**config.mk**
```make
export PLATFORM = ihp-sg13g2
export DESIGN_NAME = ccl_labeler
export DESIGN_NICKNAME = d
export VERILOG_FILES = /design/src/rtl/ccl_labeler.sv
export SDC_FILE = /design/constraint.sdc
export NUM_CORES = 2
export LEC_CHECK = 0
export BUFFER_PORTS_ARGS = -buffer_cell sg13g2_buf_2
export CAP_MARGIN = 20
export CORE_ASPECT_RATIO = 0.6
export CORE_UTILIZATION = 37
export DETAILED_ROUTE_END_ITERATION = 10
export SYNTH_ARGS = -nofsm -noshare
export SYNTH_HDL_FRONTEND = slang
export SYNTH_SLANG_ARGS = --single-unit
export TNS_END_PERCENT = 100
```
**constraint.sdc**
```tcl
create_clock -name clk -period 3.95 [get_ports clk]
set_input_delay 0.1975 -clock clk [delete_from_list [all_inputs] [get_ports clk]]
set_output_delay 0.1975 -clock clk [all_outputs]
set_load 0.01 [all_outputs]
```
**src/rtl/ccl_labeler.sv**
```systemverilog
// ccl_labeler: first pass of connected-components labelling.
// Assigns provisional labels, logs equivalences into ping-pong merge stacks and drains them into a merge table.
module ccl_labeler #(
    parameter int LABEL_W     = 8,
    parameter int STACK_DEPTH = 16,
    parameter int CONN8       = 1
) (
    input  logic               clk,
    input  logic               reset_n,
    input  logic               en,
    input  logic               frame_start,
    input  logic [LABEL_W-1:0] A,
    input  logic [LABEL_W-1:0] B,
    input  logic [LABEL_W-1:0] C,
    input  logic [LABEL_W-1:0] D,
    input  logic [LABEL_W-1:0] data,
    input  logic [31:0]        y,
    input  logic [LABEL_W-1:0] rd_addr,
    output logic [LABEL_W-1:0] rd_data,
    output logic [LABEL_W-1:0] q,
    output logic               q_valid,
    output logic [LABEL_W-1:0] num_labels,
    output logic               label_overflow,
    output logic               merge_overflow,
    output logic               merge_incomplete
);

    localparam int CNT_W     = $clog2(STACK_DEPTH + 1);
    localparam int PTR_W     = (STACK_DEPTH > 1) ? $clog2(STACK_DEPTH) : 1;
    localparam int ENT_W     = 2 * LABEL_W;
    localparam int TBL_DEPTH = 1 << LABEL_W;
    localparam logic [LABEL_W-1:0] OVF_LABEL = '1;
    localparam logic [LABEL_W-1:0] FIRST_LABEL = LABEL_W'(1);
    localparam logic [CNT_W-1:0]   FULL_CNT = CNT_W'(STACK_DEPTH);

    logic [LABEL_W-1:0] q_q, q_d;
    logic               q_valid_q, q_valid_d;
    logic [LABEL_W-1:0] num_labels_q, num_labels_d;
    logic               label_overflow_q, label_overflow_d;
    logic               merge_overflow_q, merge_overflow_d;
    logic               merge_incomplete_q, merge_incomplete_d;
    logic [LABEL_W-1:0] rd_data_q, rd_data_d;
    logic [CNT_W-1:0]   cnt_q [2];
    logic [CNT_W-1:0]   cnt_d [2];

    logic [ENT_W-1:0]   stk_mem [2][STACK_DEPTH];
    logic [LABEL_W-1:0] tbl_mem [TBL_DEPTH];

    logic [LABEL_W-1:0] nb [4];
    logic [LABEL_W-1:0] min_lbl, max_lbl;
    logic [2:0]         n_distinct;
    logic               dup;

    logic               pix;
    logic [LABEL_W-1:0] pix_label;
    logic               new_alloc;
    logic               exhausted;
    logic               push_req;
    logic               multi_way;
    logic               push_sel, pop_sel;
    logic               push_full;
    logic               push_en, pop_en;
    logic [PTR_W-1:0]   push_ptr, pop_ptr;
    logic [ENT_W-1:0]   push_entry, pop_entry;
    logic               tbl_we;
    logic [LABEL_W-1:0] tbl_waddr, tbl_wdata;
    logic               unused_y;

    assign unused_y = ^y[31:1];

    // A and C are masked off in 4-connectivity so they never take part in a merge.
    always_comb begin
        nb[0]      = (CONN8 != 0) ? A : '0;
        nb[1]      = B;
        nb[2]      = (CONN8 != 0) ? C : '0;
        nb[3]      = D;
        min_lbl    = '1;
        max_lbl    = '0;
        n_distinct = '0;
        dup        = 1'b0;
        for (int i = 0; i < 4; i++) begin
            if (nb[i] != '0) begin
                if (nb[i] < min_lbl) min_lbl = nb[i];
                if (nb[i] > max_lbl) max_lbl = nb[i];
                dup = 1'b0;
                for (int j = 0; j < i; j++) begin
                    if (nb[j] == nb[i]) dup = 1'b1;
                end
                if (!dup) n_distinct = n_distinct + 3'd1;
            end
        end
    end

    always_comb begin
        pix       = reset_n && en && !frame_start;
        exhausted = (num_labels_q == OVF_LABEL);
        pix_label = '0;
        new_alloc = 1'b0;
        push_req  = 1'b0;
        multi_way = 1'b0;
        if (pix && (data != '0)) begin
            if (n_distinct == 3'd0) begin
                // At exhaustion num_labels already equals the overflow label.
                new_alloc = 1'b1;
                pix_label = num_labels_q;
            end else if (n_distinct == 3'd1) begin
                pix_label = min_lbl;
            end else begin
                pix_label = min_lbl;
                push_req  = 1'b1;
                multi_way = (n_distinct >= 3'd3);
            end
        end
    end

    always_comb begin
        push_sel   = y[0];
        pop_sel    = ~y[0];
        push_full  = (cnt_q[push_sel] == FULL_CNT);
        push_en    = push_req && !push_full;
        push_ptr   = PTR_W'(cnt_q[push_sel]);
        push_entry = {max_lbl, min_lbl};
        pop_ptr    = PTR_W'(cnt_q[pop_sel] - CNT_W'(1));
        pop_entry  = stk_mem[pop_sel][pop_ptr];
        // New-label initialisation owns the table port; a blocked pop simply retries.
        pop_en     = reset_n && !frame_start && (cnt_q[pop_sel] != '0) && !new_alloc;
        tbl_we     = new_alloc || pop_en;
        tbl_waddr  = new_alloc ? num_labels_q : pop_entry[ENT_W-1:LABEL_W];
        tbl_wdata  = new_alloc ? num_labels_q : pop_entry[LABEL_W-1:0];
    end

    always_comb begin
        cnt_d[0] = cnt_q[0];
        cnt_d[1] = cnt_q[1];
        if (frame_start) begin
            cnt_d[0] = '0;
            cnt_d[1] = '0;
        end else begin
            if (push_en) cnt_d[push_sel] = cnt_q[push_sel] + CNT_W'(1);
            if (pop_en)  cnt_d[pop_sel]  = cnt_q[pop_sel] - CNT_W'(1);
        end

        q_d       = pix ? pix_label : q_q;
        q_valid_d = pix;
        rd_data_d = tbl_mem[rd_addr];

        if (frame_start) begin
            num_labels_d       = FIRST_LABEL;
            label_overflow_d   = 1'b0;
            merge_overflow_d   = 1'b0;
            merge_incomplete_d = 1'b0;
        end else begin
            num_labels_d       = (new_alloc && !exhausted) ? num_labels_q + LABEL_W'(1)
                                                           : num_labels_q;
            label_overflow_d   = label_overflow_q || (new_alloc && exhausted);
            merge_overflow_d   = merge_overflow_q || (push_req && push_full);
            merge_incomplete_d = merge_incomplete_q || multi_way;
        end
    end

    always_ff @(posedge clk) begin
        if (!reset_n) begin
            q_q                <= '0;
            q_valid_q          <= 1'b0;
            num_labels_q       <= FIRST_LABEL;
            label_overflow_q   <= 1'b0;
            merge_overflow_q   <= 1'b0;
            merge_incomplete_q <= 1'b0;
            rd_data_q          <= '0;
            cnt_q[0]           <= '0;
            cnt_q[1]           <= '0;
        end else begin
            q_q                <= q_d;
            q_valid_q          <= q_valid_d;
            num_labels_q       <= num_labels_d;
            label_overflow_q   <= label_overflow_d;
            merge_overflow_q   <= merge_overflow_d;
            merge_incomplete_q <= merge_incomplete_d;
            rd_data_q          <= rd_data_d;
            cnt_q[0]           <= cnt_d[0];
            cnt_q[1]           <= cnt_d[1];
        end
    end

    // Storage arrays carry no reset; validity is tracked by the stack counters and label allocation.
    always_ff @(posedge clk) begin
        if (tbl_we) tbl_mem[tbl_waddr] <= tbl_wdata;
        if (push_en && !frame_start) stk_mem[push_sel][push_ptr] <= push_entry;
    end

    assign q                = q_q;
    assign q_valid          = q_valid_q;
    assign num_labels       = num_labels_q;
    assign label_overflow   = label_overflow_q;
    assign merge_overflow   = merge_overflow_q;
    assign merge_incomplete = merge_incomplete_q;
    assign rd_data          = rd_data_q;

endmodule

```
### Yosys cells after proc, flatten, opt, wreduce, memory -nomap -nowiden

Memory sizes are Yosys's and may differ from the RTL's. A register that Yosys moved wholly into a read port is not among the register bits.
Cells that the tools add are included.

| word-level totals | value |
|---|---|
| register bits | 20 |
| memory bits (writable) | 2570 |
| output and inout port bits | 28 |
| memories | 3 |

Memories:

| name | words | bits a word | read ports | clocked after Yosys merged registers in | wr ports | line | source |
|---|---|---|---|---|---|---|---|
| tbl_mem | 256 | 8 | 1 | 1 | 1 | 47 | `logic [LABEL_W-1:0] tbl_mem [TBL_DEPTH];` |
| stk_mem | 2 | 256 | 1 | 0 | 1 | 46 | `logic [ENT_W-1:0] stk_mem [2][STACK_DEPTH];` |
| cnt_q | 2 | 5 | 4 | 0 | 2 | 43 | `logic [CNT_W-1:0] cnt_q [2];` |

| cells by class | value |
|---|---|
| add/subtract/negate cells | 6 |
| $lt $le $gt $ge | 16 |
| equal/unequal tests | 9 |
| mux-type cells | 67 |
| bitwise logic cells | 8 |
| reductions and logical operators | 31 |

Operators with widths:

| operator | count |
|---|---|
| $mux 256 | 1 |
| $mux 8 | 20 |
| $bmux 16 s4 | 1 |
| $demux 16 s4 | 1 |
| $eq 8x8->1 | 6 |
| $mux 16 | 3 |
| $mux 10 | 4 |
| $reduce_bool 8->1 | 5 |
| $gt 8x8->1 | 3 |
| $lt 8x8->1 | 3 |
| $mux 1 | 23 |
| $bwmux 10 | 2 |
| $mux 5 | 4 |
| $mux 3 | 6 |
| $logic_and 1x1->1 | 14 |
| $demux 5 s1 | 2 |
| $ge 5x5->1 const B | 2 |
| $not 4->5 | 2 |
| $add 3x1->3 const B | 3 |
| $add 8x1->8 const B | 1 |
| $eq 8x8->1 const B | 1 |
| $gt 8x1->1 const B | 1 |
| $lt 8x8->1 const B | 1 |
| $add 5x1->5 const B | 1 |
| other kinds (15) | 27 |

### Logic depth before layout (Yosys ltp)

| logic depth | value |
|---|---|
| depth after elaboration | 22 |
| gate-level depth with buffers | 32 |
| depth with buffers taken out | 17 |

### Least setup slack after synthesis

No wires, ideal clock.

| timing | value |
|---|---|
| path kind | input -> register |
| from | input port A[1] |
| to | memory stk_mem[0][148] (netlist bit) |
| setup time | 124 ps |
| arrival | 3376 ps |
| data required time | 3826 ps |
| slack | 450 ps |
| stages | 29 |
| path buffers | 12 |
| path through | buf_8 -> nor4_1 -> buf_2 -> and2_1 -> buf_8 -> nand3_1 -> a221oi_1 -> a221oi_1 -> buf_4 -> and2_1 -> buf_8 -> o21ai_1 -> a221oi_1 -> a221oi_1 -> buf_8 -> or3_2 -> buf_8 -> nand3_1 -> and3_1 -> buf_4 -> a221oi_1 -> a22oi_1 -> buf_4 -> or4_1 -> buf_4 -> a221oi_1 -> buf_8 -> buf_16 -> o21ai_1 |

| between the ends | value |
|---|---|
| cells in the longest elaborated chain, start to end | 19 |

Ends and longest elaborated chain:

| what | line | source |
|---|---|---|
| from (decl) | 12 | `input logic [LABEL_W-1:0] A,` |
| branches (longest 19 deep; another with $lt 8x8->1) | - |  |
| to (decl) | 46 |  |

Parallel ways; which one is timed is not known. The select of a mux whose other input is x is not followed.

==> impl_results.rst <==
.. list-table::
   :header-rows: 1

   * - Metric
     - Value
   * - Critical path endpoint category
     - register
   * - Latest clock arrival within the worst-skew pair
     - 0.47 ns
   * - Die width
     - 1040 um
   * - Residual DRC count
     - 0
   * - Final RePlAce weighted congestion
     - 0.487
   * - Maximum clock frequency
     - 264 MHz
   * - Number of cell instances on the worst register-to-register path
     - 20
   * - Leftover overflow at the end of global routing
     - 0
   * - TritonCTS clock tree
     - done
   * - Number of nets in the final layout
     - 12800
   * - Chip Height
     - 640 um
   * - Growth of design area from synthesis to finish
     - 19.9%
   * - Number of standard cells after synthesis
     - 9243
   * - Sequential Power Share
     - 56.6%
   * - Max-capacitance violation count
     - 0
   * - Largest cells by area after synthesis
     - sg13g2_dfrbpq_1 (56%), sg13g2_mux2_1 (18%), sg13g2_mux4_1 (11%)
   * - Number of synthesized register bits
     - 2598
   * - Number of buffers created by CTS
     - 398
   * - Vias in the first global route
     - 84700
   * - Post-detail-place hpwl
     - 383000 um
   * - Leakage power summed over all cells
     - 22800 nW
   * - Fraction of layout instances using a drive strength above 1
     - 8.85%
   * - Combinational share of power
     - 5.0%
   * - Largest buffer count on any clock path
     - 4
   * - Sequential share of the synthesized area
     - 56.3%
   * - Top-level port count
     - 112
   * - Number of endpoints with negative hold slack in the final report
     - 0
   * - Slack of the worst reg-to-reg path
     - 0.16 ns
   * - Average instance area after synthesis
     - 24.4 sq um
   * - Launch instance of the worst register-to-register path
     - cnt_q[0][0]$_SDFF_PP0_
   * - Number of different library cells in the post-synthesis netlist
     - 38
   * - I/O Buffers
     - 80
   * - Pin count of the biggest net entering global routing
     - 9
   * - Worst Max-Slew Pin Slew
     - 0.621 ns
   * - Critical path required time
     - 4.28 ns
   * - Routed via count
     - 76800
   * - Number of sinks on the clock net
     - 2598
   * - Wire length reported by the detailed router
     - 502000 um
   * - Setup repair after global routing missed its margin
     - false
   * - CP delay by family, top
     - simple AND/OR/NAND/NOR gates
   * - Switch Pwr
     - 10.3 mW
   * - Detailed Routing Iterations Pass 1
     - 5
   * - Netlist area before placement
     - 226000 sq um
   * - End of the critical path
     - tbl_mem[168][6]$_DFFE_PP_
   * - Switching part of the total
     - 16.3%
   * - Vias per inst
     - 6.01
   * - Critical path data arrival time
     - 4.12 ns
   * - Number of buffer and inverter instances along the worst setup path
     - 8
   * - Setup clock skew after layout
     - 0.0279 ns
   * - Filler Cells Inserted
     - 33700
   * - First-pass GRT wire length
     - 712000 um
   * - Internal power of the cells
     - 53.1 mW
   * - Status
     - complete, no violations
   * - Crit path launch type
     - register
   * - Antenna violations before repair
     - 4
   * - Average wire per cell in the routed design
     - 39.3 um
   * - Count of nets left with antenna violations after detail routing
     - 0
   * - Clock slew at reported path FFs
     - 0.03 ns
   * - Top cell type's share of synthesized area
     - 56.3%
   * - Crit Reg-Reg Endpoint
     - tbl_mem[168][6]$_DFFE_PP_
   * - Detailed router's first-iteration violation count
     - 3055
   * - Post-Route Hold Slack
     - 0.282 ns
   * - Maximum fanout count along the critical path
     - 7
   * - Critical path start-end classification
     - reg -> reg
   * - Post CTS Setup Buffer Count
     - 0
   * - Worst slew margin relative to its limit
     - 75.2%
   * - CP max stage delay
     - 0.40 ns
   * - Class of the tightest hold or removal check
     - reg -> reg
   * - Yosys warns
     - 1
   * - Final cycle utilization of the critical path
     - 95.9%
   * - Worst path cell trace
     - inv_1 -> nor2_1 -> a21o_1 -> nor2_1 -> buf_2 -> buf_1 -> buf_1 -> nand3_1 -> a22oi_1 -> nor3_1 -> a21oi_1 -> a21oi_1 -> buf_2 -> nand2b_1 -> nor2_1 -> buf_8 -> buf_1 -> nand2_1 -> buf_4 -> mux2_1
   * - Cell type contributing the most total cell area after synthesis
     - sg13g2_dfrbpq_1
   * - Max-slew violation total from the final report
     - 0
   * - Maximum vdd ir drop
     - 0.0103 V
   * - Total setup violations reported at the end of the flow
     - 0
   * - Power density over the cells
     - 234 nW/um^2
   * - GRT Overall Usage
     - 9.37%
   * - Setup crit start
     - cnt_q[0][0]$_SDFF_PP0_
   * - Number of max-fanout violations in the final report
     - 0
   * - Hold Startpoint
     - stk_mem[0][64]$_DFFE_PP_
   * - Number of placement rows
     - 159
   * - Initial core utilization
     - 37.3%
   * - Total stage count of the critical path
     - 20
   * - Crit path max-delay cell type
     - sg13g2_dfrbpq_1
   * - Clock tree root buffer cell
     - sg13g2_buf_16
   * - Core footprint
     - 606000 sq um
   * - Tapcells
     - 0
   * - H-tree depth reported by CTS
     - 6
   * - DIE AREA
     - 669000 sq um
   * - Crit path time final
     - 3.79 ns
   * - Clk pwr share
     - 38.4%
   * - Overall Power
     - 63.5 mW
[synth_stat cells (all sizes together)]
cell type,instances
buf,1153
a22oi,54
nor2b,42
or3,2
nor2,582
nor4,52
inv,47
mux2,2245
o21ai,301
xor2,44
nand4,7
nor3,44
and3,7
or2,69
nand3,68
a21oi,535
a21o,20
or4,10
xnor2,12
mux4,674
dfrbpq,2598
tiehi,1
nand3b,9
nand2,453
nand2b,73
and2,71
a221oi,62
and4,8
[how the worst min path moves through the flow]
stage | end | slack (ns) | cells after the start
2_1_floorplan | stk_mem[0][144]$_DFFE_PP_ | 0.26 | 2
5_1_grt | q[4]$_SDFFE_PN0P_ | 0.08 | 4
3_3_place_gp | stk_mem[0][144]$_DFFE_PP_ | 0.27 | 2
3_5_place_dp | stk_mem[1][4]$_DFFE_PP_ | 0.28 | 2
4_1_cts | q[1]$_SDFFE_PN0P_ | 0.05 | 5
6_report | stk_mem[0][64]$_DFFE_PP_ | 0.28 | 2
[state kept, by name, indices dropped and copies added (netlist names)]
| register | count |
|---|---|
| merge_overflow | 1 |
| q | 8 |
| q_valid | 1 |
| tbl_mem | 2048 |
| rd_data | 8 |
| cnt_q | 10 |
| merge_incomplete | 1 |
| label_overflow | 1 |
| num_labels | 8 |
| stk_mem | 512 |
[cells in the final DEF, fill, tap and decap left out, types with 10 or more instances in the layout]
master              n
sg13g2_a21o_1      20
sg13g2_a21oi_1    484
sg13g2_a21oi_2     51
sg13g2_a221oi_1    62
sg13g2_a22oi_1     54
sg13g2_and2_1      71
sg13g2_buf_1     1012
sg13g2_buf_16     439
sg13g2_buf_2      390
sg13g2_buf_4       87
sg13g2_buf_8      155
sg13g2_dfrbpq_1  2598
sg13g2_inv_1       49
sg13g2_mux2_1    2245
sg13g2_mux4_1     674
sg13g2_nand2_1    452
sg13g2_nand2b_1    72
sg13g2_nand3_1     68
sg13g2_nor2_1     579
sg13g2_nor2b_1     42
sg13g2_nor3_1      42
sg13g2_nor4_1      51
sg13g2_o21ai_1    301
sg13g2_or2_1       69
sg13g2_or4_1       10
sg13g2_tiehi     2598
sg13g2_xnor2_1     12
sg13g2_xor2_1      44
[final cells by class]
cell class | count | area (sq um) | share of cell area [%]
timing repair buffer | 1656 | 16200 | 5.97
sequential | 2598 | 127000 | 47.0
clock buffer | 433 | 19600 | 7.25
tie | 2598 | 18900 | 6.96
antenna | 1 | 5.44 | 0.00201
clock inverter | 2 | 10.9 | 0.00402
multi-input combinational | 5444 | 88900 | 32.8
inverter | 47 | 256 | 0.0944
[tightest hold or removal path, delay by kind of cell (launching register included)]
kind / cells / cell delay, ns
compound gates: 1 / 0.04
flops: 1 / 0.17
simple gates: 1 / 0.04
[power by group through the flow]
| stage | clock network, mW | registers (mW) | logic, mW |
|---|---|---|---|
| global route | 25.3 | 35.9 | 3.42 |
| CTS | 24.4 | 35.9 | 3.13 |
| floorplan | 0 | 36.2 | 2.36 |
| detailed placement | 0 | 36.2 | 3.11 |
| finish | 24.4 | 35.9 | 3.18 |
| global placement | 0 | 36.2 | 3.11 |
[routing by layer]
layer,up-vias,routed length [um],track usage [%]
Metal3,831,283000,19.6
Metal1,40300,-,-
Metal4,57,5160,0.0418
Metal2,35600,211000,17.2
Metal5,-,2860,0.181
[metrics by stage]
step / utilization (%) / instances / worst slack, ns / setup TNS (ns) / area, sq um
6_report: 44.7 / 12800 / 0.160 / 0 / 271000
5_1_grt: 44.7 / 12800 / 0.00834 / 0 / 271000
4_1_cts: 44.7 / 12800 / 0.0928 / 0 / 271000
3_5_place_dp: 41.5 / 12300 / -0.0963 / -8.21 / 251000
3_3_place_gp: 41.5 / 12300 / -0.0982 / -8.22 / 251000
2_1_floorplan: - / 11800 / 0.450 / 0 / 245000
[what timing repair did]
| action | in CTS | in global routing |
|---|---|---|
| setup endpoints to repair | 0 | 193 |
| hold buffers | 6 | 0 |
| hold endpoints to repair | 14 | 0 |
| gates resized for setup | 0 | 6 |
[logic make-up after synthesis]
kind of cell / Yosys count / synth area share (%)
AO/OA/AOI/OAI: 972 / 4.25
XOR/XNOR: 56 / 0.360
buffers and inverters: 1200 / 4.37
flip-flops: 2598 / 56.3
multiplexers: 2919 / 29.4
other: 1 / 0.00321
AND/OR/NAND/NOR: 1497 / 5.31
(Power assumes the default switching activity.)
